`config.mk`:
```
export PLATFORM = ihp-sg13g2
export DESIGN_NAME = fp32_mul_seq
export DESIGN_NICKNAME = d
export VERILOG_FILES = /design/src/rtl/fp32_pkg.sv /design/src/rtl/fp32_round_pack.sv /design/src/rtl/fp32_mul_seq.sv
export SDC_FILE = /design/constraint.sdc
export NUM_CORES = 2
export LEC_CHECK = 0
export ABC_AREA = 1
export ABC_CLOCK_PERIOD_IN_PS = 7400
export BUFFER_PORTS_ARGS = -buffer_cell sg13g2_buf_4
export CAP_MARGIN = 25
export CORE_ASPECT_RATIO = 1.25
export CORE_MARGIN = 30
export CORE_UTILIZATION = 35
export DETAILED_ROUTE_END_ITERATION = 7
export GPL_ROUTABILITY_DRIVEN = 0
export HOLD_SLACK_MARGIN = 0.06
export PLACE_DENSITY = 0.51
export SLEW_MARGIN = 20
export SYNTH_ARGS = -nofsm -noshare
export SYNTH_HDL_FRONTEND = slang
export SYNTH_SLANG_ARGS = --single-unit
```
`constraint.sdc`:
```
create_clock -name clk -period 7.4 [get_ports clk]
set_input_delay 1.48 -clock clk [delete_from_list [all_inputs] [get_ports clk]]
set_output_delay 1.48 -clock clk [all_outputs]
set_load 0.01 [all_outputs]
```
`src/rtl/fp32_pkg.sv`:
```
// Shared binary32 field layout, special encodings and sequencer state type
// for the fp32 multiplier.
package fp32_pkg;

  localparam int SIGN_W   = 1;
  localparam int EXP_W    = 8;
  localparam int FRAC_W   = 23;
  localparam int MANT_W   = FRAC_W + 1;
  localparam int PROD_W   = 2 * MANT_W;
  localparam int EXP_BIAS = 127;
  localparam int EXP_MAX  = 255;

  localparam logic [31:0] POS_INF = 32'h7F80_0000;
  localparam logic [31:0] QNAN    = 32'h7FC0_0000;

  typedef enum logic [2:0] {
    IDLE,
    UNPACK,
    SPECIAL,
    MULTIPLY,
    NORMALISE,
    ROUND,
    PACK,
    OUTPUT
  } fp32_mul_state_t;

endpackage

```
`src/rtl/fp32_round_pack.sv`:
```
// Combinational round-to-nearest-even and pack of a normalised 48-bit product
// (leading one at bit 46) into a binary32 word, with overflow/underflow flush.
module fp32_round_pack
  import fp32_pkg::*;
(
  input  logic                    sign,
  input  logic signed [9:0]       exp_in,
  input  logic [PROD_W-1:0]       prod,
  input  logic                    guard,
  input  logic                    sticky,
  output logic [31:0]             z,
  output logic                    overflow,
  output logic                    underflow,
  output logic                    inexact
);

  localparam logic signed [9:0] EXP_TOP = 10'(EXP_MAX);

  function automatic logic [MANT_W:0] round_rne(input logic [MANT_W-1:0] mant,
                                                input logic g, input logic s);
    return {1'b0, mant} + {{MANT_W{1'b0}}, g & (s | mant[0])};
  endfunction

  // Returns {overflow, underflow, packed word}.
  function automatic logic [33:0] saturate_pack(input logic sgn,
                                                input logic signed [9:0] e,
                                                input logic [FRAC_W-1:0] frac);
    if (e >= EXP_TOP)
      return {2'b10, sgn, POS_INF[30:0]};
    else if (e <= 10'sd0)
      return {2'b01, sgn, 31'd0};
    else
      return {2'b00, sgn, e[7:0], frac};
  endfunction

  logic [MANT_W:0]    mant_r;
  logic signed [9:0]  exp_r;
  logic               unused_bits;

  always_comb begin
    mant_r = round_rne(prod[PROD_W-2 -: MANT_W], guard, sticky);
    exp_r  = exp_in;
    // A carry out of the mantissa leaves the low 23 bits zero, i.e. 1.0 x 2^(e+1).
    if (mant_r[MANT_W])
      exp_r = exp_in + 10'sd1;
    {overflow, underflow, z} = saturate_pack(sign, exp_r, mant_r[FRAC_W-1:0]);
    inexact = guard | sticky | overflow | underflow;
  end

  assign unused_bits = ^{prod[PROD_W-1], prod[FRAC_W-1:0], mant_r[FRAC_W]};

endmodule

```
`src/rtl/fp32_mul_seq.sv`:
```
// Multi-cycle binary32 multiplier sequencer with valid/ready on both sides.
// Optional build macro FP32_MUL_STATUS_EN adds the 4-bit status output.
module fp32_mul_seq
  import fp32_pkg::*;
#(
  parameter logic [31:0] CANON_NAN = QNAN
) (
  input  logic        clk,
  input  logic        rst,
  input  logic [31:0] input_a,
  input  logic [31:0] input_b,
  input  logic        in_valid,
  output logic        in_ready,
  output logic [31:0] output_z,
  output logic        out_valid,
  input  logic        out_ready
`ifdef FP32_MUL_STATUS_EN
  ,
  output logic [3:0]  status
`endif
);

  fp32_mul_state_t     state;

  logic [31:0]         a_p0, b_p0;
  logic                sign_a_p1, sign_b_p1;
  logic [EXP_W-1:0]    exp_a_p1, exp_b_p1;
  logic [FRAC_W-1:0]   frac_a_p1, frac_b_p1;
  logic [MANT_W-1:0]   mant_a_p1, mant_b_p1;
  logic                sign_z_p1;
  logic [PROD_W-1:0]   prod_p2, prod_p3;
  logic signed [9:0]   exp_p2, exp_p3;
  logic                guard_p3, sticky_p3;
  logic [31:0]         z_p4;

  logic                nan_a, nan_b, inf_a, inf_b, zero_a, zero_b;
  logic                nan_res, inf_res, zero_res, sign_z;

  logic [31:0]         rp_z;
  logic                rp_ovf, rp_udf, rp_inx;

`ifdef FP32_MUL_STATUS_EN
  logic                sub_any;
  logic                ovf_p4, udf_p4, inx_p4;
`else
  logic                unused_rp_flags;
  assign unused_rp_flags = ^{rp_ovf, rp_udf, rp_inx};
`endif

  localparam logic [EXP_W-1:0] EXP_ONES = '1;

  always_comb begin
    nan_a    = (exp_a_p1 == EXP_ONES) && (frac_a_p1 != '0);
    nan_b    = (exp_b_p1 == EXP_ONES) && (frac_b_p1 != '0);
    inf_a    = (exp_a_p1 == EXP_ONES) && (frac_a_p1 == '0);
    inf_b    = (exp_b_p1 == EXP_ONES) && (frac_b_p1 == '0);
    // Subnormals are flushed: any zero exponent counts as zero.
    zero_a   = (exp_a_p1 == '0);
    zero_b   = (exp_b_p1 == '0);
    nan_res  = nan_a | nan_b | (inf_a & zero_b) | (inf_b & zero_a);
    inf_res  = inf_a | inf_b;
    zero_res = zero_a | zero_b;
    sign_z   = sign_a_p1 ^ sign_b_p1;
  end

`ifdef FP32_MUL_STATUS_EN
  assign sub_any = (zero_a && (frac_a_p1 != '0)) || (zero_b && (frac_b_p1 != '0));
`endif

  fp32_round_pack u_round_pack (
    .sign      (sign_z_p1),
    .exp_in    (exp_p3),
    .prod      (prod_p3),
    .guard     (guard_p3),
    .sticky    (sticky_p3),
    .z         (rp_z),
    .overflow  (rp_ovf),
    .underflow (rp_udf),
    .inexact   (rp_inx)
  );

  always_ff @(posedge clk) begin
    if (rst) begin
      state     <= IDLE;
      in_ready  <= 1'b1;
      out_valid <= 1'b0;
      output_z  <= '0;
      a_p0      <= '0;
      b_p0      <= '0;
      sign_a_p1 <= 1'b0;
      sign_b_p1 <= 1'b0;
      exp_a_p1  <= '0;
      exp_b_p1  <= '0;
      frac_a_p1 <= '0;
      frac_b_p1 <= '0;
      mant_a_p1 <= '0;
      mant_b_p1 <= '0;
      sign_z_p1 <= 1'b0;
      prod_p2   <= '0;
      prod_p3   <= '0;
      exp_p2    <= '0;
      exp_p3    <= '0;
      guard_p3  <= 1'b0;
      sticky_p3 <= 1'b0;
      z_p4      <= '0;
`ifdef FP32_MUL_STATUS_EN
      ovf_p4    <= 1'b0;
      udf_p4    <= 1'b0;
      inx_p4    <= 1'b0;
      status    <= '0;
`endif
    end else begin
      case (state)
        IDLE: begin
          if (in_valid && in_ready) begin
            a_p0     <= input_a;
            b_p0     <= input_b;
            in_ready <= 1'b0;
            state    <= UNPACK;
          end
        end

        // ---- unpack: split fields, build hidden-bit mantissas ----
        UNPACK: begin
          sign_a_p1 <= a_p0[31];
          sign_b_p1 <= b_p0[31];
          exp_a_p1  <= a_p0[30:23];
          exp_b_p1  <= b_p0[30:23];
          frac_a_p1 <= a_p0[22:0];
          frac_b_p1 <= b_p0[22:0];
          mant_a_p1 <= (a_p0[30:23] != '0) ? {1'b1, a_p0[22:0]} : '0;
          mant_b_p1 <= (b_p0[30:23] != '0) ? {1'b1, b_p0[22:0]} : '0;
          state     <= SPECIAL;
        end

        // ---- special: NaN / inf / zero short-circuit to OUTPUT ----
        SPECIAL: begin
          sign_z_p1 <= sign_z;
          if (nan_res || inf_res || zero_res) begin
            if (nan_res)
              output_z <= CANON_NAN;
            else if (inf_res)
              output_z <= {sign_z, POS_INF[30:0]};
            else
              output_z <= {sign_z, 31'd0};
`ifdef FP32_MUL_STATUS_EN
            status <= {nan_res, 1'b0, sub_any, sub_any};
`endif
            out_valid <= 1'b1;
            state     <= OUTPUT;
          end else begin
            state <= MULTIPLY;
          end
        end

        // ---- multiply: full 24x24 product and unbiased exponent sum ----
        MULTIPLY: begin
          prod_p2 <= {{MANT_W{1'b0}}, mant_a_p1} * {{MANT_W{1'b0}}, mant_b_p1};
          exp_p2  <= $signed({2'b00, exp_a_p1}) + $signed({2'b00, exp_b_p1})
                     - $signed(10'(EXP_BIAS));
          state   <= NORMALISE;
        end

        // ---- normalise: leading one to bit 46, collect guard/sticky ----
        NORMALISE: begin
          if (prod_p2[PROD_W-1]) begin
            prod_p3   <= {1'b0, prod_p2[PROD_W-1:1]};
            exp_p3    <= exp_p2 + 10'sd1;
            guard_p3  <= prod_p2[FRAC_W];
            sticky_p3 <= |prod_p2[FRAC_W-1:0];
          end else begin
            prod_p3   <= prod_p2;
            exp_p3    <= exp_p2;
            guard_p3  <= prod_p2[FRAC_W-1];
            sticky_p3 <= |prod_p2[FRAC_W-2:0];
          end
          state <= ROUND;
        end

        // ---- round: capture the combinational round/pack result ----
        ROUND: begin
          z_p4 <= rp_z;
`ifdef FP32_MUL_STATUS_EN
          ovf_p4 <= rp_ovf;
          udf_p4 <= rp_udf;
          inx_p4 <= rp_inx;
`endif
          state <= PACK;
        end

        // ---- pack: publish the result ----
        PACK: begin
          output_z  <= z_p4;
`ifdef FP32_MUL_STATUS_EN
          status    <= {1'b0, ovf_p4, udf_p4, inx_p4};
`endif
          out_valid <= 1'b1;
          state     <= OUTPUT;
        end

        OUTPUT: begin
          if (out_ready) begin
            out_valid <= 1'b0;
            in_ready  <= 1'b1;
            state     <= IDLE;
          end
        end

        default: begin
          state     <= IDLE;
          in_ready  <= 1'b1;
          out_valid <= 1'b0;
        end
      endcase
    end
  end

endmodule

```
==> impl_metrics.ini <==
[timing]
fmaxAchievable_ghz = 0.2172
drv_fanout = 0
hold_viol = 0
tightestPinTransition_ns = 0.6434
tns_ns = 0
maxSlewViolCount = 0
timing.final.crit_share_pct = 62.22
final-setup-viol-count = 0
grt_setup_unrepaired = no
relSlewSlack_pct = 74.34
finClkSkew_ns = 0.01469
fin_crit_ns = 4.604

[routing]
num_vias = 33610
via_per_inst = 5.484
drt_iter0_markers = 1122
wl_um = 141200
drtAntennaViolNets = 0
avgRoutedWirePerCell_um = 23.04
post-route-drc-count = 0
dr.pass1.iters = 4

[pwr]
power_mw = 5.962
p_int_mw = 4.412
leakagePower_nw = 7766
clockPowerShare_pct = 28.6
swShare_pct = 25.87
sequentialPowerShare_pct = 51.3
vdd_drop_max_v = 0.003069
powerDensity_nw_per_um2 = 82.04
p_sw_mw = 1.543
comb_power_share_pct = 20.1

[worst_hold_path]
whs_endpoint = b_p0[11]
holdPathStages = 2
hold_path.class = flip-flop to flip-flop
min-delay-start = b_p0[11]

[layout]
layout-drive-gt1-share_pct = 6.594
nets = 6191
syn_to_final_growth_pct = 6.677
num-fill-cells = 12940

[clock_tree]
htree_levels = 3
hold_buffers = 0
postCtsSetupBuffers = 0
clock_sink_count = 340
cts_resized = 0
numCtsBuffers = 52
clk_latency_ns = 0.30
cts-root-buf = buf_16
cts_tree = built
clk_path_buf_depth = 3
clk_pin_slew_ns = 0.03

[floorplanning]
std_cell_rows = 130
die_area_um2 = 251500
start_util_pct = 35.18
fp.dieW_um = 454.6
fp.dieH_um = 553.3
nWellTaps = 0
io_pins = 102
core-area_um2 = 193700

[critical_path]
timing.rr.start = mant_a_p1[3]
crit_buf_inv = 4
crit_top_cell = nand2_2
crit_start = mant_a_p1[3]
reg2regPathDepth = 41
r2r-end = prod_p2[45]
end_kind = flip-flop
cp_top_family = XOR/XNOR gates
crit_required_ns = 7.57
cp-start-kind = flip-flop
critical_path_class = flip-flop to flip-flop
rrSetupSlack_ns = 2.80
crit_arrival_ns = 4.77
cp_slowest_cell = dfrbpq_1
cp_max_fo = 8
max_stage_delay_ns = 0.25

[global_route]
grt_use_total_pct = 7.141
grt_pass1_wl_um = 218100
grt_pass1_vias = 33750
grt_max_degree = 9
grt-ovfl-total = 0
antenna_found_initial = 0

[logic_synthesis]
avgSynthCellArea_um2 = 12.11
synth.cell_area_um2 = 68130
yosysWarnings = 1
synth-main-ff-cell = dfrbpq_1
yosysUniqueCellTypes = 37
ys_seq_area_share_pct = 24.45
ys_ff_latch = 340
postSynthCellCount = 5626

[placed_design]
hpwl_um = 122000
portBuffers = 101

[flow_run]
cap_violations = 0

[status]
status = finished, final reports clean
power by group through the flow:
stage	combinational [mW]	sequential, mW	clock [mW]
6_report	1.20	3.06	1.71
5_1_grt	1.37	3.08	1.80
4_1_cts	1.22	3.06	1.73
3_5_place_dp	1.21	3.08	0
3_3_place_gp	1.21	3.08	0
2_1_floorplan	1.00	2.99	0
worst reg2reg max path: cells and delay by family, from the launching register on:
family                    cells  stage delay [ns]
buffers and inverters         4             0.60
and+or+nand+nor              24             1.65
DFF                           1             0.25
xor gates and xnor gates     11             1.76
AOI/OAI and AO/OA             2             0.21
cells in the mapped netlist (8+ instances only):
library cell,count,area (um^2)
buf_4,31,450.0
nand2_2,147,1600
o21ai_1,311,2821
nor3_1,16,145.2
nor2b_2,8,101.6
buf_2,49,444.5
a21o_1,86,1092
a21oi_2,24,348.4
and2_1,109,988.8
dfrbpq_1,340,16660
a22oi_1,117,1269
buf_8,31,731.2
a21oi_1,561,5089
xnor2_1,482,6996
nor2b_1,133,1207
buf_1,169,1227
xor2_1,557,8085
inv_2,17,123.4
nand3b_1,16,203.2
nor4_1,23,250.4
nand2_1,927,6728
nand3_1,125,1134
nand2b_1,115,1043
nand2b_2,13,188.7
buf_16,31,1406
a221oi_1,9,130.6
nor2_1,514,3730
nor2_2,27,293.9
inv_1,608,3309
routing by layer:
| metal | global-route usage, % | routed length, um |
|---|---|---|
| Metal5 | 0 | 9 |
| Metal3 | 11.54 | 61010 |
| Metal2 | 17.55 | 77680 |
| Metal4 | 0.06638 | 2500 |
cells by family (layout without fill, tap and decap cells):
group | after synthesis | count (layout) | synth area share, %
simple gates | 2196 | 2196 | 26.23
compound gates | 1108 | 1108 | 15.78
xor+xnor | 1039 | 1039 | 22.14
buf+inv | 942 | 1104 | 11.39
flops | 340 | 340 | 24.45
other cells | 1 | 341 | 0.01065
state kept, by name (all words and copies together), names as in the netlist, 3 cells and up:
signal and flops:
prod_p2 48, a_p0 32, b_p0 32, output_z 32, z_p4 32, prod_p3 25, mant_a_p1 24, mant_b_p1 24
frac_a_p1 23, frac_b_p1 23, exp_p2 10, exp_p3 10, exp_a_p1 8, exp_b_p1 8, state 3
per-stage QoR:
| stage | hold WS (ns) | std cells | util (%) | setup slack (ns) | area (um^2) |
|---|---|---|---|---|---|
| 6_report | 0.2893 | 6128 | 37.53 | 2.796 | 72680 |
| 5_1_grt | 0.3047 | 6127 | 37.53 | 2.270 | 72670 |
| 4_1_cts | 0.2924 | 6127 | 37.53 | 2.752 | 72670 |
| 3_5_place_dp | 0.2851 | 6069 | 36.19 | 2.763 | 70080 |
| 3_3_place_gp | 0.2847 | 6069 | 36.19 | 2.840 | 70080 |
| 2_1_floorplan | 0.2667 | 5965 | - | 3.710 | 70590 |
worst max path at each step:
stage,end,cells after the start
after floorplan,prod_p2[45],37
after global placement,prod_p2[45],32
after detailed placement,prod_p2[45],32
after CTS,prod_p2[45],32
after global routing,prod_p2[45],32
final,prod_p2[45],41
final cells by class:
| class | instances | area (um^2) | area share [%] |
|---|---|---|---|
| Inverter | 631 | 3498 | 4.813 |
| Tie cell | 340 | 2468 | 3.395 |
| Sequential cell | 340 | 16660 | 22.92 |
| Clock buffer | 57 | 2586 | 3.558 |
| Clock inverter | 1 | 10.89 | 0.01498 |
| Timing Repair Buffer | 415 | 3745 | 5.153 |
| Multi-Input combinational cell | 4343 | 43710 | 60.14 |
| Antenna cell | 1 | 5.443 | 0.007490 |
placed cells by master (no fill, tap or decap), types with 101 or more instances in the layout:
cell	instances
nand2b_1	115
dfrbpq_1	340
buf_1	314
nor2_1	514
a21oi_1	561
and2_1	109
nand2_1	927
nor2b_1	133
inv_1	608
xor2_1	557
o21ai_1	311
nand3_1	125
xnor2_1	482
tiehi	340
buf_4	101
nand2_2	147
a22oi_1	117
Note: power is estimated with default switching activity, not from simulation.
